$ cat src/rtl/bin2bcd_seq.sv
// Sequential binary-to-BCD converter using shift-and-add-3, one input bit per clock.
// Results are loaded into bcd/overflow only when done pulses, so the display never sees partial values.
module bin2bcd_seq #(
    parameter int BIN_WIDTH = 27,
    parameter int DIGITS    = 8
) (
    input  logic                  clock,
    input  logic                  reset,
    input  logic                  start,
    input  logic [BIN_WIDTH-1:0]  bin,
    output logic                  busy,
    output logic                  done,
    output logic [4*DIGITS-1:0]   bcd,
    output logic                  overflow
);

    localparam int CW = $clog2(BIN_WIDTH + 1);
    // Overflow is only reachable when 2**BIN_WIDTH exceeds 10**DIGITS.
    localparam bit CAN_OVF = ((64'd1 << BIN_WIDTH) > (64'd10 ** DIGITS));

    typedef enum logic [1:0] {IDLE, SHIFT, DONE} state_t;

    state_t                 state, state_nxt;
    logic [BIN_WIDTH-1:0]   shreg, nxt_shreg;
    logic [4*DIGITS-1:0]    scratch, adj, nxt_scratch;
    logic [CW-1:0]          cnt;
    logic                   ovf_f, nxt_ovf, done_r, last_bit;

    // Add-3 correction on every digit in parallel before the shift.
    for (genvar d = 0; d < DIGITS; d++) begin : g_adj
        assign adj[4*d +: 4] = (scratch[4*d +: 4] >= 4'd5) ? scratch[4*d +: 4] + 4'd3
                                                            : scratch[4*d +: 4];
    end

    assign nxt_scratch = {adj[4*DIGITS-2:0], shreg[BIN_WIDTH-1]};
    assign nxt_shreg   = shreg << 1;
    assign nxt_ovf     = CAN_OVF ? (ovf_f | adj[4*DIGITS-1]) : 1'b0;
    assign last_bit    = (cnt == CW'(1));

    always_ff @(posedge clock or negedge reset) begin
        if (!reset) state <= IDLE;
        else        state <= state_nxt;
    end

    always_comb begin
        state_nxt = state;
        case (state)
            IDLE:    if (start) state_nxt = SHIFT;
            SHIFT:   if (last_bit) state_nxt = DONE;
            DONE:    state_nxt = IDLE;
            default: state_nxt = IDLE;
        endcase
    end

    // The result registers are loaded on the final shift edge so that they
    // become visible together with done.
    always_ff @(posedge clock or negedge reset) begin
        if (!reset) begin
            shreg    <= '0;
            scratch  <= '0;
            cnt      <= '0;
            ovf_f    <= 1'b0;
            bcd      <= '0;
            overflow <= 1'b0;
            done_r   <= 1'b0;
        end else begin
            done_r <= 1'b0;
            case (state)
                IDLE: if (start) begin
                    shreg   <= bin;
                    scratch <= '0;
                    ovf_f   <= 1'b0;
                    cnt     <= CW'(BIN_WIDTH);
                end
                SHIFT: begin
                    shreg   <= nxt_shreg;
                    scratch <= nxt_scratch;
                    ovf_f   <= nxt_ovf;
                    cnt     <= cnt - 1'b1;
                    if (last_bit) begin
                        bcd      <= nxt_ovf ? {DIGITS{4'h9}} : nxt_scratch;
                        overflow <= nxt_ovf;
                        done_r   <= 1'b1;
                    end
                end
                default: ;
            endcase
        end
    end

    assign busy = (state == SHIFT);
    assign done = done_r;

endmodule

$ cat config.mk
export PLATFORM = ihp-sg13g2
export DESIGN_NAME = bin2bcd_seq
export DESIGN_NICKNAME = d
export VERILOG_FILES = /design/src/rtl/bin2bcd_seq.sv
export SDC_FILE = /design/constraint.sdc
export NUM_CORES = 1
export LEC_CHECK = 0
export ABC_CLOCK_PERIOD_IN_PS = 1200
export BUFFER_PORTS_ARGS = -buffer_cell sg13g2_buf_2
export CAP_MARGIN = 20
export CORE_MARGIN = 20
export CORE_UTILIZATION = 45
export CTS_CLUSTER_DIAMETER = 60
export CTS_CLUSTER_SIZE = 5
export DETAILED_ROUTE_END_ITERATION = 6
export PLACE_DENSITY = 0.75
export SLEW_MARGIN = 10
export SYNTH_ARGS = -nofsm -noshare
export SYNTH_HDL_FRONTEND = slang
export SYNTH_SLANG_ARGS = --single-unit
$ cat constraint.sdc
create_clock -name clock -period 1.2 [get_ports clock]
set_input_delay 0.06 -clock clock [delete_from_list [all_inputs] [get_ports clock]]
set_output_delay 0.06 -clock clock [all_outputs]
set_load 0.02 [all_outputs]
==> results of run 1 <==
## worst max path at each step
stage                                         to  cells after the start
after floorplan              bcd[17]$_DFFE_PN0P_                      8
after global routing      scratch[1]$_DFFE_PN0P_                      5
after global placement     shreg[20]$_DFFE_PN0P_                      6
after CTS                  shreg[24]$_DFFE_PN0P_                      6
after detailed placement   shreg[19]$_DFFE_PN0P_                      6
final                        bcd[16]$_DFFE_PN0P_                      7
## logic make-up (layout without fill, tap and decap cells)
family,count (synthesis),after routing,synth area share (%)
xor+xnor,7,7,1.14
mux,60,60,12.2
simple gates,105,105,10.1
flops,101,101,55.6
compound gates,126,126,13.7
buf+inv,90,206,7.26
## power groups by stage
stage / Sequential, mW / Clock, mW / Combinational, mW
floorplan: 7.20 / 0 / 3.03
global placement: 7.36 / 0 / 3.74
detailed placement: 7.43 / 0 / 3.84
CTS: 7.40 / 3.07 / 3.88
global route: 7.54 / 3.20 / 4.31
finish: 7.40 / 3.03 / 3.89
## layer usage
metal / vias to the layer above / track usage [%] / part of all wire, %
Metal5: - / 0 / 0
Metal2: 1732 / 17.8 / 59
Metal4: 0 / 0 / 2.0
Metal3: 56 / 8.71 / 39
Metal1: 1952 / - / -
## per-stage QoR
stage	area, sq um	utilization (%)	std cells	power [mW]
final	10500	54.9	605	14.3
after global routing	10500	54.9	605	15.0
after CTS	10400	54.6	602	14.3
after detailed placement	9590	50.3	573	11.3
after global placement	9580	50.2	572	11.1
after floorplan	8890	-	489	10.2
## repair_timing
item                                   CTS  global route
endpoints found under the hold margin    1             0
hold buffers                             1             0
setup buffers                            0             3
pin swaps                                0             2
resized for setup                        1             9
setup endpoints to repair                1            32
## placed cells by master, fill, tap and decap left out, types with 2 or more instances in the layout
cell type / count
inv_1: 52
buf_2: 76
or2_1: 3
nor2_1: 14
mux2_1: 60
buf_16: 16
dfrbpq_1: 100
xnor2_1: 7
o21ai_1: 75
a21o_1: 10
nand2_1: 31
buf_4: 5
a22oi_1: 20
and2_1: 2
nor2b_1: 24
nand4_1: 2
nor3_2: 2
nor3_1: 18
a21oi_1: 21
nand2b_1: 4
buf_1: 54
nor4_1: 2
## area by class of cell
type	count	area (sq um)
Clock buffer	17	749
Clock inverter	11	59.9
Fill cell	994	8600
Inverter	42	234
Multi-Input combinational cell	298	3310
Sequential cell	101	4950
Timing Repair Buffer	136	1170
## state kept, by name (all words and copies together) (netlist names)
register / cells
bcd: 32
scratch: 32
shreg: 27
cnt: 5
state: 2
done: 1
overflow: 1
ovf_f: 1
==> summary.txt, run 1 <==
Drt
  • WL Metal2: around 9100 um
  • Metal4 wire length: 303 um
  • Remaining DRCs: 0
  • Routed WL: ~15000 um
  • Via count: 3740
  • WL/cell: around 25 um
  • Initial DRC Count: 160
  • Pre-Repair DR Iteration Count: 4
  • Via/cell ratio: 6.18
  • Metal3 WL: around 5900 um
  • Antenna Nets Post-Route: 0

Placed design
  • IO Port Bufs: 64
  • Final HPWL DP: 11500 um
  • Routability cong.: about 0.5
  • Pre-CTS setup slack: around 0.034 ns

Synth
  • Synth area leaders: dfrbpq_1, mux2_1, o21ai_1
  • Mapped cell area: 8890 sq um
  • Syn_nets: 519
  • Register area share after synthesis: 55.6%
  • Synth cell types: 26
  • Mapped Cells: 489
  • Synthesis-stage register bit count: about 100
  • Yosys top cell area share: between 50% and 60%
  • Yosys warning count: 1
  • List of most frequent post-synthesis cells: dfrbpq_1, o21ai_1, mux2_1
  • Most common cell in the netlist: dfrbpq_1
  • Syn_area_per_cell: roughly 18 sq um
  • Cell accounting for the most synthesized area: dfrbpq_1
  • Ys flop type: dfrbpq_1

CTS
  • CTS tree: done
  • Worst-Skew Late Latency: approximately 0.29 ns
  • Clock tree sinks: ~100
  • Clk pin slew, worst setup/hold paths: around 0.03 ns
  • Max Root-Sink Buffers: 2
  • CTS Buf Count: 17
  • H-tree Lvls: 4
  • Root Driver: buf_8

STA
  • Max-fanout violation count: 1
  • Final hold vios: 0
  • Worst Tran Pin Value: approximately 0.23 ns
  • Final Worst Setup Slack: roughly 0.075 ns
  • Hold slack final: roughly 0.015 ns
  • Final setup violation count: 0
  • Minimum clock period: around 1.1 ns
  • Period utilization: around 94%
  • Relative slew margins: between 90 and 100%
  • Setup TNS: 0 ns
  • Pins over their slew limit: 0
  • Post-Route Skew: between 0.003 and 0.004 ns
  • F_max: between 800 and 900 MHz

Cells and area
  • Share of cells above drive strength 1: between 15 and 20%
  • Nets@finish: roughly 630
  • Antenna diodes: 0
  • Layout overhead on the synthesized area: 17.7%

Setup path
  • FF-to-FF path depth: 7
  • Peak fanout along the critical path: 8
  • CP bufs+invs: 4
  • Setup crit start kind: register
  • R2R setup slack: about 0.075 ns
  • Kind of critical path: register to register
  • CP Cell Sequence: nand2b_2 -> inv_4 -> nand4_1 -> buf_4 -> buf_1 -> buf_2 -> a21oi_1
  • Worst path arrival time: around 1.3 ns
  • Crit path launch: state[1]$_DFFE_PN0P_
  • Worst r2r src: state[1]$_DFFE_PN0P_
  • Slowest CP cell: dfrbpq_2
  • Delay-heaviest family, CP: buffers and inverters
  • Crit-path max cell delay: 0.20 ns
  • RR Endpoint: bcd[16]$_DFFE_PN0P_
  • Worst Setup End Kind: register
  • WP data required: 1.36 ns

Pwr
  • PD cells: 1370 nW/um^2
  • Pleak: ~610 nW
  • Internal power: ~11 mW
  • IR drop worst, VDD: 27.3 mV
  • Flop pwr share: about half
  • Sw frac: a little over a quarter
  • Combinational power share: 27.2%
  • Sw power: approximately 3.7 mW
  • Clock power share: 21.1%

Floorplanning
  • Starting density of the core: 46.6%
  • Die width: roughly 180 um
  • Die Y: 181 um
  • Total die area: between 30000 and 40000 sq um
  • Core area: roughly 19000 sq um
  • # rows: 36
  • Tap cells: 0
  • I/O Pins: 65

Job
  • Reported max-cap violation count: 0

Worst hold path
  • Hold crit path type: input pin to asynchronous set/reset pin

Run status
  • Failing checks: fanout limit
  • Status: finished, violations left

Global routing
  • Initial antenna violation count: 0
  • GRT Overall Usage: about 6.4%
  • Total gr overflow: 0
  • Vias in the first global route: 3768
  • First-pass GRT wire length: around 24000 um
  • Largest net degree at the start of global routing: 17
(Power assumes the default switching activity.)
==> run 2: changes to the inputs <==
- ABC_CLOCK_PERIOD_IN_PS: 1200 -> 1100
- clock period: 1.2 -> 1.1 ns (I/O delays scaled with it)
==> run 2 against run 1 <==
The run still ends with fanout limit unresolved. Count of clock-buffer cells in the layout is the same. Largest power group unchanged. Fmax increased by 6.5%. Flip-flop and latch count did not move.
==> summary.txt, run 2 (synthesis gave the netlist of run 1 again) <==
Cells and area
  • Antenna diodes: 0 (unchanged)
  • Layout overhead on the synthesized area: 19.0%
  • Most common cell after layout, fill and taps aside: dfrbpq_1
  • Most frequent cells in the layout: dfrbpq_1, buf_2, o21ai_1, mux2_1, inv_1
  • Nets@finish: 626 (unchanged)
  • # fillers: 979 (-1.5%)
  • Top flop regs: bcd x32, scratch x32, shreg x27
  • Post-Layout Cell Count: 605 (unchanged)
  • Share of cells above drive strength 1: 19.3% (+2.3 points)

Setup path
  • WP data required: 1.28 ns (-0.08 ns)
  • Worst path arrival time: 1.24 ns (-0.05 ns)
  • Setup crit start kind: register
  • Kind of critical path: register to register
  • Worst Setup End Kind: register
  • Peak fanout along the critical path: 8 (unchanged)
  • R2R setup slack: 0.04 ns (-0.03 ns)

Drt
  • WL/cell: 25.3 um (+0.28%)
  • Via count: 3689 (-1.4%)
  • Pre-Repair DR Iteration Count: 5 (+1)
  • Remaining DRCs: 0 (unchanged)
  • Routed WL: 15300 um (+0.28%)
  • Antenna Nets Post-Route: 0 (unchanged)
  • Initial DRC Count: 219 (+37%)
  • Via/cell ratio: 6.10 (-1.4%)

Placed design
  • IO Port Bufs: 64 (unchanged)
  • Placed insts: 570 (-0.52%)
  • Routability cong.: 0.501 (-0.65%)
  • Final HPWL DP: 11900 um (+3.5%)
  • Pre-CTS setup slack: 0.0133 ns (-0.0207 ns)

CTS
  • Worst-Skew Late Latency: 0.31 ns (+0.02 ns)
  • H-tree Lvls: 4 (unchanged)
  • Root Driver: buf_8
  • CTS Buf Count: 17 (unchanged)
  • Max Root-Sink Buffers: 2 (unchanged)
  • CTS tree: done
  • Clock tree sinks: 101 (unchanged)
  • Clk pin slew, worst setup/hold paths: 0.03 ns (about the same)

STA
  • Minimum clock period: 1.06 ns (-0.0689 ns)
  • Worst Tran Pin Value: 0.224 ns (-0.00966 ns)
  • Relative slew margins: 91.1% (+0.39 points)
  • Setup TNS: 0 ns (unchanged)
  • Post-Route Skew: 0.0168 ns (+0.0137 ns)
  • Max-fanout violation count: 1 (unchanged)
  • Final setup violation count: 0 (unchanged)
  • F_max: 947 MHz (+6.5%)
  • Final hold vios: 0 (unchanged)
  • Hold slack final: 0.0356 ns (+0.0206 ns)
  • Period utilization: 96.0% (+2.3 points)
  • Pins over their slew limit: 0 (unchanged)
  • Final Worst Setup Slack: 0.0435 ns (-0.0311 ns)
  • Unrepaired setup endpoints after global routing: false

Global routing
  • Initial antenna violation count: 0 (unchanged)
  • Largest net degree at the start of global routing: 17 (unchanged)
  • Vias in the first global route: 3752 (-0.42%)
  • GRT Overall Usage: 6.49% (+0.13 points)
  • First-pass GRT wire length: 24600 um (+1.3%)
  • Total gr overflow: 0 (unchanged)

Pwr
  • Total power draw: 15.8 mW (+10%)
  • Pleak: 612 nW (-0.28%)
  • PD cells: 1490 nW/um^2 (+9.1%)
  • IR drop worst, VDD: 19.6 mV (-28%)

Run status
  • Failing checks: fanout limit
  • Status: finished, violations left

Floorplanning
  • Total die area: 32600 sq um (unchanged)
  • I/O Pins: 65 (unchanged)
  • Tap cells: 0 (unchanged)
  • # rows: 36 (unchanged)
  • Starting density of the core: 46.6% (unchanged)
  • Core area: 19100 sq um (unchanged)
  • Die width: 181 um (unchanged)
  • Die Y: 181 um (unchanged)

Worst hold path
  • Hold crit path type: input pin to register

Job
  • Reported max-cap violation count: 0 (unchanged)
[run 2: changes by cell type in the layout (fill, tap and decap cells not counted)]
| cell | previous run | this run |
|---|---|---|
| nor3_2 | 2 | 1 |
| nor3_1 | 18 | 19 |
| mux2_1 | 60 | 59 |
| mux2_2 | 0 | 1 |
| dlygate4sd3_1 | 1 | 2 |
| buf_8 | 1 | 5 |
| dfrbpq_1 | 100 | 101 |
| dfrbpq_2 | 1 | 0 |
| buf_4 | 5 | 9 |
| buf_2 | 76 | 83 |
| buf_1 | 54 | 38 |
[run 2: worst paths after layout]
kind | from | endpoint | cells past startpoint
max reg2reg | cnt[3]$_DFFE_PN0P_ | bcd[0]$_DFFE_PN0P_ | 7
min reg2reg | bcd[21]$_DFFE_PN0P_ | bcd[21]$_DFFE_PN0P_ | 2
max in group asynchronous | reset | bcd[3]$_DFFE_PN0P_ | 4
min in group asynchronous | reset | scratch[11]$_DFFE_PN0P_ | 2
max | cnt[3]$_DFFE_PN0P_ | bcd[0]$_DFFE_PN0P_ | 7
min | bin[26] | shreg[26]$_DFFE_PN0P_ | 4
[run 2: critical path, cell delays in order (launching register included)]
cell and delay [ns]:
dfrbpq_1 0.20, nor3_2 0.11, nand4_1 0.14, buf_4 0.12, buf_2 0.11, buf_1 0.10
nor2_1 0.09, a22oi_1 0.07
[run 2: repair_timing]
item / CTS / global route
endpoints found under the setup margin: 1 / 42
gates resized for setup: 3 / 15
hold endpoints to repair: 3 / 0
hold buffers: 2 / 0
pin swaps: 0 / 0
gates cloned: 0 / 0
setup buffers: 0 / 5
[run 2: metal layers]
layer / GRT usage [%] / wire (um) / vias up / share of wire, %
Metal4: 0 / 231 / 2 / 1.5
Metal1: - / - / 1964 / -
Metal3: 8.78 / 5890 / 63 / 38
Metal2: 18.3 / 9190 / 1660 / 60
Metal5: 0 / 15 / - / 0.098
[run 2: cell type report]
cell class	instances	area, sq um	share of cell area (%)
Inverter	42	234	2.21
Clock buffer	17	749	7.08
Clock inverter	11	59.9	0.566
Sequential cell	101	4950	46.8
Timing Repair Buffer	136	1290	12.2
Multi-Input combinational cell	298	3300	31.2
[run 2: power by group]
part           switching, mW  total, mW  internal [mW]
sequential             0.851       8.03           7.18
combinational           2.17       4.48           2.31
clock                   1.07       3.27           2.21
[run 2: stage by stage]
step	utilization (%)	area, sq um
after floorplan	-	8890
after detailed placement	50.5	9630
after global routing	55.5	10600
after global placement	50.5	9630
final	55.5	10600
after CTS	54.9	10500
==> run 3: changes to the inputs <==
- ABC_CLOCK_PERIOD_IN_PS: 1100 -> 1300
- clock period: 1.1 -> 1.3 ns (I/O delays scaled with it)
==> run 3 against run 2 <==
The run still ends with fanout limit unresolved. Count of clock-buffer cells in the layout unchanged. First-iteration DRC count is 1.4% lower. Sequential power fell by 15%. Flip-flop and latch count did not move. Global-route usage is essentially flat. Register-to-register slack better by 0.03 ns.
==> summary.txt, run 3 (synthesis gave the netlist of run 1 again) <==
Run status
  • Status: finished, violations left
  • Failing checks: fanout limit

Floorplanning
  • # rows: 36 (unchanged)
  • Tap cells: 0 (unchanged)
  • Die Y: 181 um (unchanged)
  • Die width: 181 um (unchanged)
  • Core area: 19100 sq um (unchanged)
  • Total die area: 32600 sq um (unchanged)
  • Starting density of the core: 46.6% (unchanged)
  • I/O Pins: 65 (unchanged)

Drt
  • Antenna Nets Post-Route: 0 (unchanged)
  • Via/cell ratio: 6.10 (about the same)
  • Metal4 wire length: 406 um (+76%)
  • Initial DRC Count: 216 (-1.4%)
  • WL/cell: 26.0 um (+2.4%)
  • Remaining DRCs: 0 (unchanged)
  • WL Metal2: 9240 um (+0.48%)
  • Metal3 WL: 5720 um (-2.9%)
  • Pre-Repair DR Iteration Count: 4 (-1)
  • Routed WL: 15400 um (+0.20%)
  • Via count: 3609 (-2.2%)

Global routing
  • GRT Overall Usage: 6.50% (+0.012 points)
  • First-pass GRT wire length: 24800 um (+1.0%)
  • Total gr overflow: 0 (unchanged)
  • Largest net degree at the start of global routing: 17 (unchanged)
  • Vias in the first global route: 3749 (-0.080%)
  • Initial antenna violation count: 0 (unchanged)

CTS
  • Root Driver: buf_8
  • Worst-Skew Late Latency: 0.30 ns (about the same)
  • Max Root-Sink Buffers: 2 (unchanged)
  • CTS Buf Count: 17 (unchanged)
  • CTS tree: done
  • Clock tree sinks: 101 (unchanged)
  • Clk pin slew, worst setup/hold paths: 0.03 ns (about the same)
  • H-tree Lvls: 4 (unchanged)

Placed design
  • Placed cell area: 9530 sq um (-1.0%)
  • Final HPWL DP: 11900 um (+0.11%)
  • Placed insts: 561 (-1.6%)
  • IO Port Bufs: 64 (unchanged)
  • Routability cong.: 0.501 (about the same)
  • Pre-CTS setup slack: 0.0587 ns (+0.0454 ns)

STA
  • Unrepaired setup endpoints after global routing: false
  • Final setup violation count: 0 (unchanged)
  • Max-fanout violation count: 1 (unchanged)
  • Relative slew margins: 90.5% (-0.60 points)
  • Setup TNS: 0 ns (unchanged)
  • Final hold vios: 0 (unchanged)
  • Worst Tran Pin Value: 0.239 ns (+0.0150 ns)
  • Post-Route Skew: 0.0109 ns (-0.00597 ns)
  • Minimum clock period: 1.23 ns (+0.172 ns)
  • F_max: 814 MHz (-14%)
  • Final Worst Setup Slack: 0.0715 ns (+0.0280 ns)
  • Period utilization: 94.5% (-1.5 points)
  • Hold slack final: 0.0383 ns (+0.00271 ns)
  • Pins over their slew limit: 0 (unchanged)

Setup path
  • Setup crit start kind: register
  • Kind of critical path: register to register
  • Worst path arrival time: 1.41 ns (+0.17 ns)
  • Peak fanout along the critical path: 8 (unchanged)
  • WP data required: 1.49 ns (+0.21 ns)
  • Worst Setup End Kind: register

Pwr
  • Total power draw: 13.2 mW (-16%)
  • PD cells: 1270 nW/um^2 (-15%)
  • Pleak: 611 nW (-0.15%)
  • IR drop worst, VDD: 27.2 mV (+39%)

Cells and area
  • Most frequent cells in the layout: dfrbpq_1, o21ai_1, buf_2, mux2_1, inv_1
  • Antenna diodes: 0 (unchanged)
  • Share of cells above drive strength 1: 16.9% (-2.4 points)
  • Core Util, Final: 54.5% (-1.0 points)
  • Nets@finish: 613 (-2.1%)
  • Layout overhead on the synthesized area: 16.8%
  • Most common cell after layout, fill and taps aside: dfrbpq_1
  • Post-route cell area: 10400 sq um (-1.8%)
  • Post-Layout Cell Count: 592 (-2.1%)
  • Top flop regs: bcd x32, scratch x32, shreg x27

Job
  • Reported max-cap violation count: 0 (unchanged)

Worst hold path
  • Hold crit path type: input pin to register
-- run 3: critical path, stage by stage (launching register included) --
cell and delay [ns]:
dfrbpq_1 0.20, nand2b_2 0.14, inv_4 0.05, buf_1 0.16, buf_1 0.24, mux2_1 0.22, mux2_1 0.11
-- run 3: where the power goes --
| group | internal (mW) | switching, mW |
|---|---|---|
| sequential | 6.08 | 0.758 |
| combinational | 1.81 | 1.78 |
| clock | 1.87 | 0.909 |
-- run 3: final timing paths --
check,from,endpoint,slack (ns),cells past startpoint
max,state[1]$_DFFE_PN0P_,shreg[20]$_DFFE_PN0P_,0.07,6
max in group asynchronous,reset,done$_DFF_PN0_,0.44,4
min,bin[26],shreg[26]$_DFFE_PN0P_,0.04,4
min reg2reg,bcd[10]$_DFFE_PN0P_,bcd[10]$_DFFE_PN0P_,0.29,2
min in group asynchronous,reset,bcd[10]$_DFFE_PN0P_,0.37,2
max reg2reg,state[1]$_DFFE_PN0P_,shreg[20]$_DFFE_PN0P_,0.07,6
-- run 3: repair_timing --
action	CTS	global route
hold endpoints to repair	3	0
setup endpoints to repair	0	19
hold buffers	2	0
resized for setup	0	3
setup buffers	0	1
-- run 3: layout make-up --
type                    count  area (sq um)
flip-flops and latches    101          4950
repair buffers            123          1100
multi-input cells         298          3300
clock inverters            11          59.9
clock buffers              17           749
fillers                  1031          8680
inverters                  42           234
-- run 3: routing by layer --
layer	up-vias	part of all wire (%)	track usage [%]
Metal5	-	0	0
Metal4	0	2.6	0
Metal3	74	37	8.80
Metal2	1604	60	18.4
Metal1	1931	-	-
